`config.mk`:
```
export PLATFORM = asap7
export DESIGN_NAME = vce_cram_ctrl
export DESIGN_NICKNAME = d
export VERILOG_FILES = /design/src/rtl/vce_cram_ctrl.sv
export SDC_FILE = /design/constraint.sdc
export NUM_CORES = 1
export LEC_CHECK = 0
export BUFFER_PORTS_ARGS = -buffer_cell BUFx3_ASAP7_75t_R
export CAP_MARGIN = 0
export CORE_MARGIN = 1
export CORE_UTILIZATION = 30
export CORNER = TC
export CTS_CLUSTER_DIAMETER = 10
export DETAILED_ROUTE_END_ITERATION = 8
export PLACE_DENSITY = 0.62
export REMOVE_ABC_BUFFERS = 1
export SKIP_CTS_REPAIR_TIMING = 1
export SYNTH_ARGS = -nofsm -noshare
export SYNTH_HDL_FRONTEND = slang
export SYNTH_SLANG_ARGS = --single-unit
```
`constraint.sdc`:
```
# times in ps, capacitances in fF
create_clock -name clk -period 320 [get_ports clk]
set_clock_uncertainty 20 [all_clocks]
set_input_delay 32 -clock clk [delete_from_list [all_inputs] [get_ports clk]]
set_output_delay 32 -clock clk [all_outputs]
set_load 0.5 [all_outputs]
```
`src/rtl/vce_cram_ctrl.sv`:
```
// CPU / pixel-path arbiter for the 512x9 colour RAM: CPU register file,
// auto-incrementing address, read prefetch buffer and pixel palette lookup.
module vce_cram_ctrl (
   input  logic       clk,
   input  logic       reset_N,
   input  logic       cpu_cs_n,
   input  logic       cpu_wr_n,
   input  logic       cpu_rd_n,
   input  logic [2:0] cpu_a,
   input  logic [7:0] cpu_din,
   output logic [7:0] cpu_dout,
   output logic       cpu_busy,
   output logic [7:0] cr,
   input  logic       pix_req,
   input  logic [8:0] pix_idx,
   output logic       pix_valid,
   output logic [8:0] pix_color,
   output logic [8:0] cram_addr,
   output logic       cram_we,
   output logic [8:0] cram_wdata,
   input  logic [8:0] cram_rdata
);

   typedef enum logic [1:0] {IDLE, WRITE, FETCH, FETCH_WAIT} state_t;

   state_t     state, state_nx;
   logic       wr_q, rd_q;
   logic       wr_ev, rd_ev, addr_wr, rd_cap;
   logic [8:0] addr, addr_nx, addr_new;
   logic [8:0] wbuf, rdbuf, pix_hold;
   logic [7:0] data_lo;

   // Strobe edge detect: a held strobe yields a single event
   assign wr_ev   = ~cpu_cs_n & ~cpu_wr_n & ~wr_q;
   assign rd_ev   = ~cpu_cs_n & ~cpu_rd_n & ~rd_q & cpu_wr_n;
   assign addr_wr = wr_ev & ((cpu_a == 3'd2) | (cpu_a == 3'd3));

   always_comb begin
      addr_new = addr;
      if (cpu_a == 3'd2)
         addr_new[7:0] = cpu_din;
      else
         addr_new[8] = cpu_din[0];
   end

   always_comb begin
      state_nx = state;
      addr_nx  = addr;
      cram_we  = 1'b0;
      rd_cap   = 1'b0;
      case (state)
         IDLE: begin
            if (addr_wr) begin
               addr_nx  = addr_new;
               state_nx = FETCH;
            end else if (wr_ev && cpu_a == 3'd5) begin
               state_nx = WRITE;
            end else if (rd_ev && cpu_a == 3'd5) begin
               addr_nx  = addr + 9'd1;
               state_nx = FETCH;
            end
         end
         WRITE: begin
            if (!pix_req) begin
               cram_we  = 1'b1;
               addr_nx  = addr + 9'd1;
               state_nx = FETCH;
            end
            if (addr_wr)
               addr_nx = addr_new;
         end
         FETCH: begin
            if (addr_wr)
               addr_nx = addr_new;
            else if (!pix_req)
               state_nx = FETCH_WAIT;
         end
         FETCH_WAIT: begin
            // cram_rdata here belongs to the address issued last cycle
            if (addr_wr) begin
               addr_nx  = addr_new;
               state_nx = FETCH;
            end else begin
               rd_cap   = 1'b1;
               state_nx = IDLE;
            end
         end
         default: state_nx = IDLE;
      endcase
   end

   always_ff @(posedge clk or negedge reset_N) begin
      if (!reset_N) begin
         state     <= IDLE;
         addr      <= '0;
         cr        <= '0;
         data_lo   <= '0;
         wbuf      <= '0;
         rdbuf     <= '0;
         wr_q      <= 1'b0;
         rd_q      <= 1'b0;
         pix_valid <= 1'b0;
         pix_hold  <= '0;
      end else begin
         state     <= state_nx;
         addr      <= addr_nx;
         wr_q      <= ~cpu_cs_n & ~cpu_wr_n;
         rd_q      <= ~cpu_cs_n & ~cpu_rd_n;
         pix_valid <= pix_req;
         if (pix_valid)
            pix_hold <= cram_rdata;
         if (rd_cap)
            rdbuf <= cram_rdata;
         if (wr_ev && cpu_a == 3'd0)
            cr <= cpu_din;
         if (wr_ev && cpu_a == 3'd4)
            data_lo <= cpu_din;
         if (wr_ev && cpu_a == 3'd5 && state == IDLE)
            wbuf <= {cpu_din[0], data_lo};
      end
   end

   assign cram_addr  = pix_req ? pix_idx : addr;
   assign cram_wdata = wbuf;
   assign pix_color  = pix_valid ? cram_rdata : pix_hold;
   assign cpu_busy   = (state != IDLE);

   always_comb begin
      case (cpu_a)
         3'd4:    cpu_dout = rdbuf[7:0];
         3'd5:    cpu_dout = {7'h7F, rdbuf[8]};
         default: cpu_dout = 8'hFF;
      endcase
   end

endmodule

```
After elaboration in Yosys (flattened, before gate mapping)
Index checks and enable logic that the tools add are counted.
Storage, ports and cells
  register bits after elaboration: 57
  bits of input ports: 35
  output and inout bits: 46
  word-level logic and storage cells: 73
Cells by class
  add/subtract/negate cells: 1
  eq/ne operators: 15
  multiplexer cells: 24
  bitwise operators: 12
  reductions and logical operators: 11
Operators by type and width (number)
  9-bit two-way mux: 8
  9-bit one-hot mux with 3 select lines: 1
  8-bit one-hot mux with 2 select lines: 1
  2-bit two-way mux: 7
  9-bit by 1-bit adder with 9-bit output (second input constant): 1
  3-bit != test (second input constant): 3
  8-bit two-way mux: 1
  2-bit one-hot mux with 4 select lines: 1
  4-bit AND reduction: 2
  1-bit bitwise AND: 6
  3-bit by 2-bit equality test with 1-bit output (second input constant): 2
  3-bit equality test (second input constant): 2
  2-bit != test (second input constant): 3
  1-bit logical AND: 5
  1-bit two-way mux: 5
  1-bit NOT: 5
  2-bit equality test (second input constant): 2
  4-bit != test (second input constant): 1
  3-bit zero test: 1
  2-bit by 1-bit equality test with 1-bit output (second input constant): 1
  2-bit zero test: 1
  2-bit by 1-bit != test with 1-bit output (second input constant): 1
  2-bit nonzero test: 1
  2-bit OR reduction: 1
  1-bit bitwise OR: 1

Depth between registers and ports, before layout
Gate-level depths: netlist of run 1.
  depth in word-level cells: 9
  mapped depth: 7
  gate-level depth less buffers: 5

Worst setup path after synthesis of run 1
Ideal clock, no wire load.
  path kind: flip-flop to flip-flop
  start point: register addr[0]
  end point: register addr[8]
  setup time: 8.7 ps
  data arrival time: 264.6 ps
  data required time: 291.3 ps
  setup slack: 26.8 ps
  stages on the path, launching flop included: 6
  buffers on the path: 0
  clock period less this slack: 293.2 ps
  cell sequence: DFFASRHQNx1 -> OR4x1 -> OR4x1 -> OR2x2 -> AO33x2 -> AO221x1
On the way
  cells in the longest elaborated chain, start to end: 5
  elaborated cells on any way between the ends: 7
  classes of those cells: add/sub (1); mux (6)
Ends and longest elaborated chain
  start, declared: line 29  | logic [8:0] addr, addr_nx, addr_new;
  start signal, assigned: line 106  | addr <= addr_nx;
  9-bit by 1-bit adder with 9-bit output (*): line 59, 66
  9-bit two-way mux: line 58  | end else if (rd_ev && cpu_a == 3'd5) begin
  9-bit two-way mux: line 56  | end else if (wr_ev && cpu_a == 3'd5) begin
  9-bit two-way mux: line 53  | if (addr_wr) begin
  9-bit one-hot mux with 3 select lines (*): line 51  | case (state)
Mark *: on every way between the ends. The rest lies on a longest branch, timed or not. The select of a mux whose other input is x is not followed.
A chain may end at the register's enable or synchronous reset.

Worst setup path after layout of run 1
  start point: register addr[3]
  end point: register addr[8]
Same word-level chain as after synthesis.

==> results of run 1 <==
logic make-up after synthesis:
family          count (synthesis)  synth area share [%]
xor+xnor                        1                 0.374
buf+inv                        47                  5.78
simple gates                  109                  23.2
other cells                     1                 0.102
flops                          57                  50.4
compound gates                 79                  20.1
area by class of cell:
cell class                 count  area [µm²]  share of cell area, %
clock buffer                  12        1.27                   2.13
multi-input combinational    189        18.7                   31.4
tap                           86        2.51                   4.21
clock inverter                 4       0.321                  0.538
tie                           57        2.49                   4.18
timing repair buffer         136        11.2                   18.8
inverter                      34        1.49                   2.49
sequential                    57        21.6                   36.2
worst max-delay path, cell delays in order (launching register included):
cell,delay [ps]
DFFASRHQNx1,74
OR4x1,55
OR4x1,47
OR2x2,29
AO33x2,38
AO221x1,31
worst min-delay path by stage:
stage,slack (ps),end
final,-1,cram_wdata[2]
after global placement,27,rd_q
after global routing,0.9,cram_wdata[2]
after detailed placement,27,rd_q
after CTS,-42,rd_q
after floorplan,-9,addr[0]
placed cells by master, fill, tap and decap left out, drive strengths merged, types with 3 or more instances in the layout:
master,netlist,layout
AND2,17,17
AND3,11,11
AND4,3,3
AO21,20,20
AO221,5,5
AOI22,3,3
BUF,13,148
DFFASRHQN,57,57
INV,34,38
NAND2,51,51
NOR2,12,12
OA21,41,41
OR2,4,4
OR3,4,4
OR4,4,4
TIEHI,1,57
power by group:
group	leakage [nW]	switching [mW]	total, mW	internal [mW]
combinational	31.0	0.153	0.357	0.204
clock	1.88	0.0812	0.156	0.0748
sequential	10.6	0.0490	0.343	0.294
total	43.4	0.283	0.856	0.573
registers in the layout (all words and copies together) (netlist names):
signal      count
addr            9
cram_wdata      9
pix_hold        9
rdbuf           9
cr              8
data_lo         8
state           2
pix_valid       1
rd_q            1
wr_q            1
metal layers:
metal / part of all wire, % / wire [µm] / vias up
M5: 3.0 / 30 / 0
M3: 46 / 455 / 221
M7: 0 / 0 / -
M4: 11 / 111 / 35
M1: - / - / 1297
M2: 40 / 392 / 1846
M6: 0 / 0 / 0
==> impl_metrics.yaml, run 1 <==
job:
  maxCapViolations: 0
detailed_routing:
  first_pass_iters: 4
  route.detailed.drc: 0
  via_count: 3399
  wl_per_cell_um: 1.72
  wirelength_um: 991
  drtIter0Drc: 83
  antenna_left: 0
  via_per_inst: 5.91
critical_path:
  cp-start-kind: "register"
  reg2reg_to: "addr[8]"
  cp-startpoint: "addr[3]"
  critPathMaxFanout: 4
  endpoint_kind: "register"
  cp_data_arrival_time_ps: 337
  crit_end: "addr[8]"
  criticalPathCategory: "register to register"
  r2r_cells: 5
  cp.required_ps: 356
  timing.rr.start: "addr[3]"
  reg2reg_slack_ps: 18
clocking:
  cts-htree-levels: 3
  clock_latency_ps: 62
  path_clk_slew_ps: 20
  cts_tree: "done"
  clock-sinks: 57
  numCtsBuffers: 9
  clk_path_buf_depth: 2
  clock-root-buffer: "BUFx4"
logic_synthesis:
  syn_inst: 294
  synth_top_area_share_pct: 50.4
  yosysTopAreaCell: "DFFASRHQNx1"
  yosysUniqueCellTypes: 29
  synthesis.area_um2: 42.9
  yosysMostFrequentCell: "DFFASRHQNx1"
  ys_ff_latch: 57
  synth_flop_cell: "DFFASRHQNx1"
  ys_seq_area_share_pct: 50.4
  synth_common_cells: "57 x DFFASRHQNx1, 51 x NAND2x1, 41 x OA21x2, 34 x INVx1, 19 x AO21x1"
  synthTopCellsByArea: "DFFASRHQNx1 50%, NAND2x1 10%, OA21x2 9.8%, AO21x1 3.9%, AND2x2 3.5%"
  avgSynthCellArea_um2: 0.146
  synth_warnings: 1
  async_reset_ff_share_pct: 100
timing:
  fin_tns_setup_ps: 0
  period_needed_ps: 302
  finalCritPeriodShare_pct: 94.3
  hold_viol: 6
  relSlewSlack_pct: 53.3
  setup_viol: 0
  fin_ws_ps: 18.3
  report.final.slew_viol_count: 0
  fmax_mhz: 3310
  hold_ws_ps: -1.37
  tightest_slew_ps: 149
  rsz0062_at_grt: "false"
die:
  dieArea_um2: 195
  rows: 43
  die_x_um: 14.0
  initial_core_util_pct: 31.1
  ios: 81
  core_area_um2: 138
  die_h_um: 14.0
global_routing:
  grt_pass1_vias: 2958
  use_m3_pct: 10.7
  busiest_layer: "M2"
  use_m2_pct: 13.7
  grt_pass1_wl_mm: 1.48
  grt_start_max_net_pins: 58
  grt-ovfl-total: 0
  grt_use_m4_pct: 3.45
  grt_usage_pct: 6.00
final_layout:
  fillers: 682
  fin_cells: 575
  utilization_pct: 43.2
  nNetsFinal: 519
  final_cell_area_um2: 59.6
  diodes: 0
  drive_gt1_share_pct: 46.0
  area_growth_pct: 39.1
placed_design:
  dp.cells: 511
  gp_congestion: 0.538
  dp_hpwl_um: 700
  pre_cts_slack_ps: 22.2
  place_area_um2: 54.5
  io_buffers: 80
hold_path:
  hold_path.class: "primary input to asynchronous set/reset pin"
power:
  powerDensity_mw_per_mm2: 14400
  p_leak_nw: 43.4
  peakVddDrop_mv: 3.17
  total_power_mw: 0.856
run_status:
  status: "finished with violations"
  violations: "hold timing"
(Power assumes the default switching activity.)
==> run 2: changes to the inputs <==
--- a/config.mk
+++ b/config.mk
@@ -12,7 +12,6 @@
 export CORNER = TC
 export CTS_CLUSTER_DIAMETER = 10
 export DETAILED_ROUTE_END_ITERATION = 8
-export PLACE_DENSITY = 0.62
 export REMOVE_ABC_BUFFERS = 1
 export SKIP_CTS_REPAIR_TIMING = 1
 export SYNTH_ARGS = -nofsm -noshare
==> constraint.sdc (replaced) <==
# times in ps, capacitances in fF
create_clock -name clk -period 270 [get_ports clk]
set_clock_uncertainty 20 [all_clocks]
set_input_delay 27 -clock clk [delete_from_list [all_inputs] [get_ports clk]]
set_output_delay 27 -clock clk [all_outputs]
set_load 0.5 [all_outputs]
==> run 2 against run 1 <==
Compared with the run above:
- the run ends with setup timing unresolved
- power increased by 26%
- worst setup slack got worse by 18 ps
- cell area increased by 5.1%
- sequential power increased by 17%
- non-clock buffer count increased by 28
- combinational power increased by 30%
- critical endpoint unchanged
==> impl_metrics.yaml, run 2 (synthesis results as in run 1) <==
run_status:
  status: "finished with violations"
  violations: "setup timing"
power:
  peakVddDrop_mv: 4.13
  powerDensity_mw_per_mm2: 17200
  p_leak_nw: 47.8
final_layout:
  final_cell_area_um2: 62.6
  utilization_pct: 45.4
  nNetsFinal: 547
  layout_commonest_cell: "BUFx3"
  area_growth_pct: 46.1
  layout_common_cells: "98 x BUFx3, 63 x BUFx2, 57 x DFFASRHQNx1, 57 x TIEHIx1, 51 x NAND2x1"
  drive_gt1_share_pct: 49.6
  fillers: 722
  diodes: 0
detailed_routing:
  via_per_inst: 5.78
  via_count: 3478
  wl_per_cell_um: 1.63
  antenna_left: 0
  first_pass_iters: 3
  route.detailed.drc: 0
  wirelength_um: 983
  drtIter0Drc: 64
critical_path:
  critPathMaxFanout: 2
  criticalPathCategory: "register to register"
  endpoint_kind: "register"
  cp-start-kind: "register"
  cp_data_arrival_time_ps: 305
  cp.required_ps: 305
timing:
  period_needed_ps: 270
  fmax_mhz: 3700
  report.final.slew_viol_count: 0
  hold_viol: 0
  fin_ws_ps: -0.123
  relSlewSlack_pct: 41.6
  fin_tns_setup_ps: -0.123
  finalCritPeriodShare_pct: 100
  setup_viol: 1
  rsz0062_at_grt: "true"
  tightest_slew_ps: 187
die:
  initial_core_util_pct: 31.1
  core_area_um2: 138
  die_h_um: 14.0
  dieArea_um2: 195
  rows: 43
  ios: 81
  die_x_um: 14.0
global_routing:
  grt_pass1_wl_mm: 1.47
  grt_start_max_net_pins: 58
  grt-ovfl-total: 0
  grt_pass1_vias: 3003
  grt_usage_pct: 5.96
clocking:
  clock-root-buffer: "BUFx4"
  clock-sinks: 57
  clk_path_buf_depth: 2
  cts-htree-levels: 3
  cts_tree: "done"
  path_clk_slew_ps: 19
  clock_latency_ps: 60
  numCtsBuffers: 9
hold_path:
  hold_path.class: "primary input to register"
job:
  maxCapViolations: 0
placed_design:
  io_buffers: 80
  place_area_um2: 55.6
  dp_hpwl_um: 697
  gp_congestion: 0.546
==> run 2: changes by cell type in the layout (fill, tap and decap cells not counted), sizes merged <==
cell,change
BUF,+30
INV,-3
==> run 2: report_power, final <==
group | total (mW) | switching (mW) | leakage (nW) | internal (mW)
Clock | 0.208 | 0.0884 | 2.31 | 0.120
Sequential | 0.403 | 0.0539 | 10.6 | 0.349
Combinational | 0.465 | 0.194 | 34.9 | 0.271
==> run 2: critical path: stages (launching register included) <==
cell         delay, ps
DFFASRHQNx1         62
OR4x1               45
OR4x1               40
OR2x2               29
AO33x2              38
AO221x1             31
==> run 2: path summary, 6_finish.rpt <==
check                                start        end  slack (ps)  depth (start not counted)
worst max-delay path               addr[0]    addr[8]        -0.1                          5
worst min-delay path            cpu_din[6]    addr[6]           3                          4
worst max register to register     addr[0]    addr[8]        -0.1                          5
worst min register to register     addr[5]    addr[5]          45                          1
max in group asynchronous          reset_N  pix_valid         147                          5
min in group asynchronous          reset_N       wr_q          15                          5
==> run 2: final cells by class <==
cell class	count	area (µm²)	share of cell area, %
clock inverters	1	0.0729	0.116
tie cells	57	2.49	3.98
inverters	34	1.52	2.42
well taps	86	2.51	4.00
flip-flops and latches	57	21.6	34.5
clock buffers	14	1.75	2.79
repair buffers	164	13.6	21.8
multi-input cells	189	19.0	30.4
==> run 2: metrics by stage <==
step / cells / power, mW / setup slack, ps / hold slack [ps]
2_1_floorplan: 337 / 0.693 / -23.2 / -14.2
3_3_place_gp: 522 / 0.838 / -1.26 / 21.6
3_5_place_dp: 522 / 0.842 / -3.80 / 21.9
4_1_cts: 537 / 1.05 / -7.82 / -45.4
5_1_grt: 602 / 1.12 / -10.1 / -0.113
6_report: 602 / 1.08 / -0.123 / 3.26
==> run 2: routing by layer <==
metal / track usage, % / wire [µm] / vias up
M1: - / - / 1352
M2: 13.2 / 390 / 1890
M3: 11.0 / 459 / 198
M4: 3.23 / 101 / 38
M5: 1.98 / 33 / 0
M6: 0 / 0 / 0
M7: 0 / 0 / -
==> run 3: changes to the inputs <==
--- a/config.mk
+++ b/config.mk
@@ -8,10 +8,11 @@
 export BUFFER_PORTS_ARGS = -buffer_cell BUFx3_ASAP7_75t_R
 export CAP_MARGIN = 0
 export CORE_MARGIN = 1
-export CORE_UTILIZATION = 30
+export CORE_UTILIZATION = 59
 export CORNER = TC
 export CTS_CLUSTER_DIAMETER = 10
 export DETAILED_ROUTE_END_ITERATION = 8
+export PLACE_DENSITY = 0.87
 export REMOVE_ABC_BUFFERS = 1
 export SKIP_CTS_REPAIR_TIMING = 1
 export SYNTH_ARGS = -nofsm -noshare
==> constraint.sdc (replaced) <==
# times in ps, capacitances in fF
create_clock -name clk -period 330 [get_ports clk]
set_clock_uncertainty 20 [all_clocks]
set_input_delay 33 -clock clk [delete_from_list [all_inputs] [get_ports clk]]
set_output_delay 33 -clock clk [all_outputs]
set_load 0.5 [all_outputs]
==> run 3 against run 2 <==
Compared with the run above:
- the flow now finishes without violations
- first-iteration DRC count down 48%
- non-clock buffer count down 10
- maximum frequency down 10%
- power down 21%
- utilization up 39 points
- worst hold slack better by 1.9 ps
- critical path depth unchanged
- sequential cell count unchanged
- worst setup slack better by 29 ps
- count of clock-buffer cells in the layout down 1
- via count up 1.4%
- cell area down 3.9%
- largest power group unchanged
==> impl_metrics.yaml, run 3 (synthesis results as in run 1) <==
placed_design:
  io_buffers: 80
  dp_hpwl_um: 629
  gp_congestion: 0.606
  pre_cts_slack_ps: 36.5
final_layout:
  utilization_pct: 84.8
  layout_commonest_cell: "BUFx3"
  area_growth_pct: 40.4
  layout_common_cells: "87 x BUFx3, 77 x BUFx2, 57 x DFFASRHQNx1, 57 x TIEHIx1, 51 x NAND2x1"
  nNetsFinal: 537
  diodes: 0
  fillers: 308
  drive_gt1_share_pct: 47.9
detailed_routing:
  wl_m2_um: 309
  first_pass_iters: 4
  route.detailed.drc: 0
  wl_m4_um: 126
  via_count: 3527
  antenna_left: 0
  wl_per_cell_um: 1.73
  wirelength_um: 985
  drtIter0Drc: 33
  via_per_inst: 6.20
  wl_m3_um: 517
power:
  powerDensity_mw_per_mm2: 14200
  peakVddDrop_mv: 3.35
  p_leak_nw: 44.7
  total_power_mw: 0.854
clocking:
  clock-sinks: 57
  clk_path_buf_depth: 2
  clock-root-buffer: "BUFx2"
  numCtsBuffers: 9
  cts-htree-levels: 3
  clock_latency_ps: 62
  cts_tree: "done"
  path_clk_slew_ps: 32
timing:
  setup_viol: 0
  report.final.slew_viol_count: 0
  finalCritPeriodShare_pct: 91.2
  rsz0062_at_grt: "false"
  fmax_mhz: 3320
  period_needed_ps: 301
  tightest_slew_ps: 173
  relSlewSlack_pct: 45.8
  hold_viol: 0
  fin_tns_setup_ps: 0
  fin_ws_ps: 29.0
  hold_ws_ps: 5.16
critical_path:
  endpoint_kind: "register"
  critPathMaxFanout: 4
  criticalPathCategory: "register to register"
  cp_data_arrival_time_ps: 338
  cp-start-kind: "register"
  cp.required_ps: 367
global_routing:
  grt-ovfl-total: 0
  grt_pass1_wl_mm: 1.37
  grt_pass1_vias: 3018
  grt_start_max_net_pins: 58
  grt_usage_pct: 9.65
run_status:
  status: "finished clean"
die:
  die_x_um: 10.5
  ios: 81
  initial_core_util_pct: 60.4
  dieArea_um2: 111
  die_h_um: 10.5
  rows: 31
  core_area_um2: 71.0
hold_path:
  hold_path.class: "primary input to register"
job:
  maxCapViolations: 0
## run 3: cell types whose count changed in the layout (fill, tap and decap cells not counted), moves of 2 or more
cell / previous run / this run
BUFx3: 98 / 87
BUFx6f: 3 / 0
INVx4: 0 / 2
INVx1: 32 / 34
INVx2: 2 / 0
BUFx4: 9 / 0
BUFx2: 63 / 77
## run 3: final cells by class
class	count	area (µm²)	area share [%]
inverter	34	1.49	2.47
clock buffer	13	1.31	2.18
tap	62	1.81	3.00
timing repair buffer	154	12.5	20.8
tie	57	2.49	4.14
multi-input combinational	189	18.7	31.1
clock inverter	3	0.248	0.412
sequential	57	21.6	35.9
## run 3: final timing paths
check                             from          end  slack, ps  cells past startpoint
min                         cpu_din[5]   data_lo[5]          5                      4
min in group asynchronous      reset_N  pix_hold[7]         15                      5
min reg2reg                pix_hold[1]  pix_hold[1]         33                      1
max in group asynchronous      reset_N  pix_hold[5]        208                      5
max reg2reg                    addr[3]      addr[8]         29                      5
max                            addr[3]      addr[8]         29                      5
## run 3: critical path: stages (launching register included)
cell         delay, ps
DFFASRHQNx1         75
OR4x1               56
OR4x1               46
OR2x2               29
AO33x2              38
AO221x1             31
## run 3: through the flow
step                      instances  instance area [µm²]
after floorplan                 337                 44.3
after global placement          486                 53.7
after detailed placement        486                 53.7
after CTS                       502                 55.3
after global routing            569                 60.2
final                           569                 60.2
## run 3: metal layers
layer / GRT usage (%) / vias up / part of all wire (%)
M5: 3.37 / 0 / 3.1
M4: 5.18 / 49 / 13
M1: - / 1333 / -
M2: 19.8 / 1876 / 31
M6: 0 / 0 / 0
M7: 0 / - / 0
M3: 19.2 / 269 / 52
## run 3: power by group
part	total (mW)	leakage, nW	switching [mW]	internal [mW]
clock network	0.149	1.82	0.0791	0.0694
logic	0.373	32.3	0.159	0.214
registers	0.332	10.6	0.0483	0.284
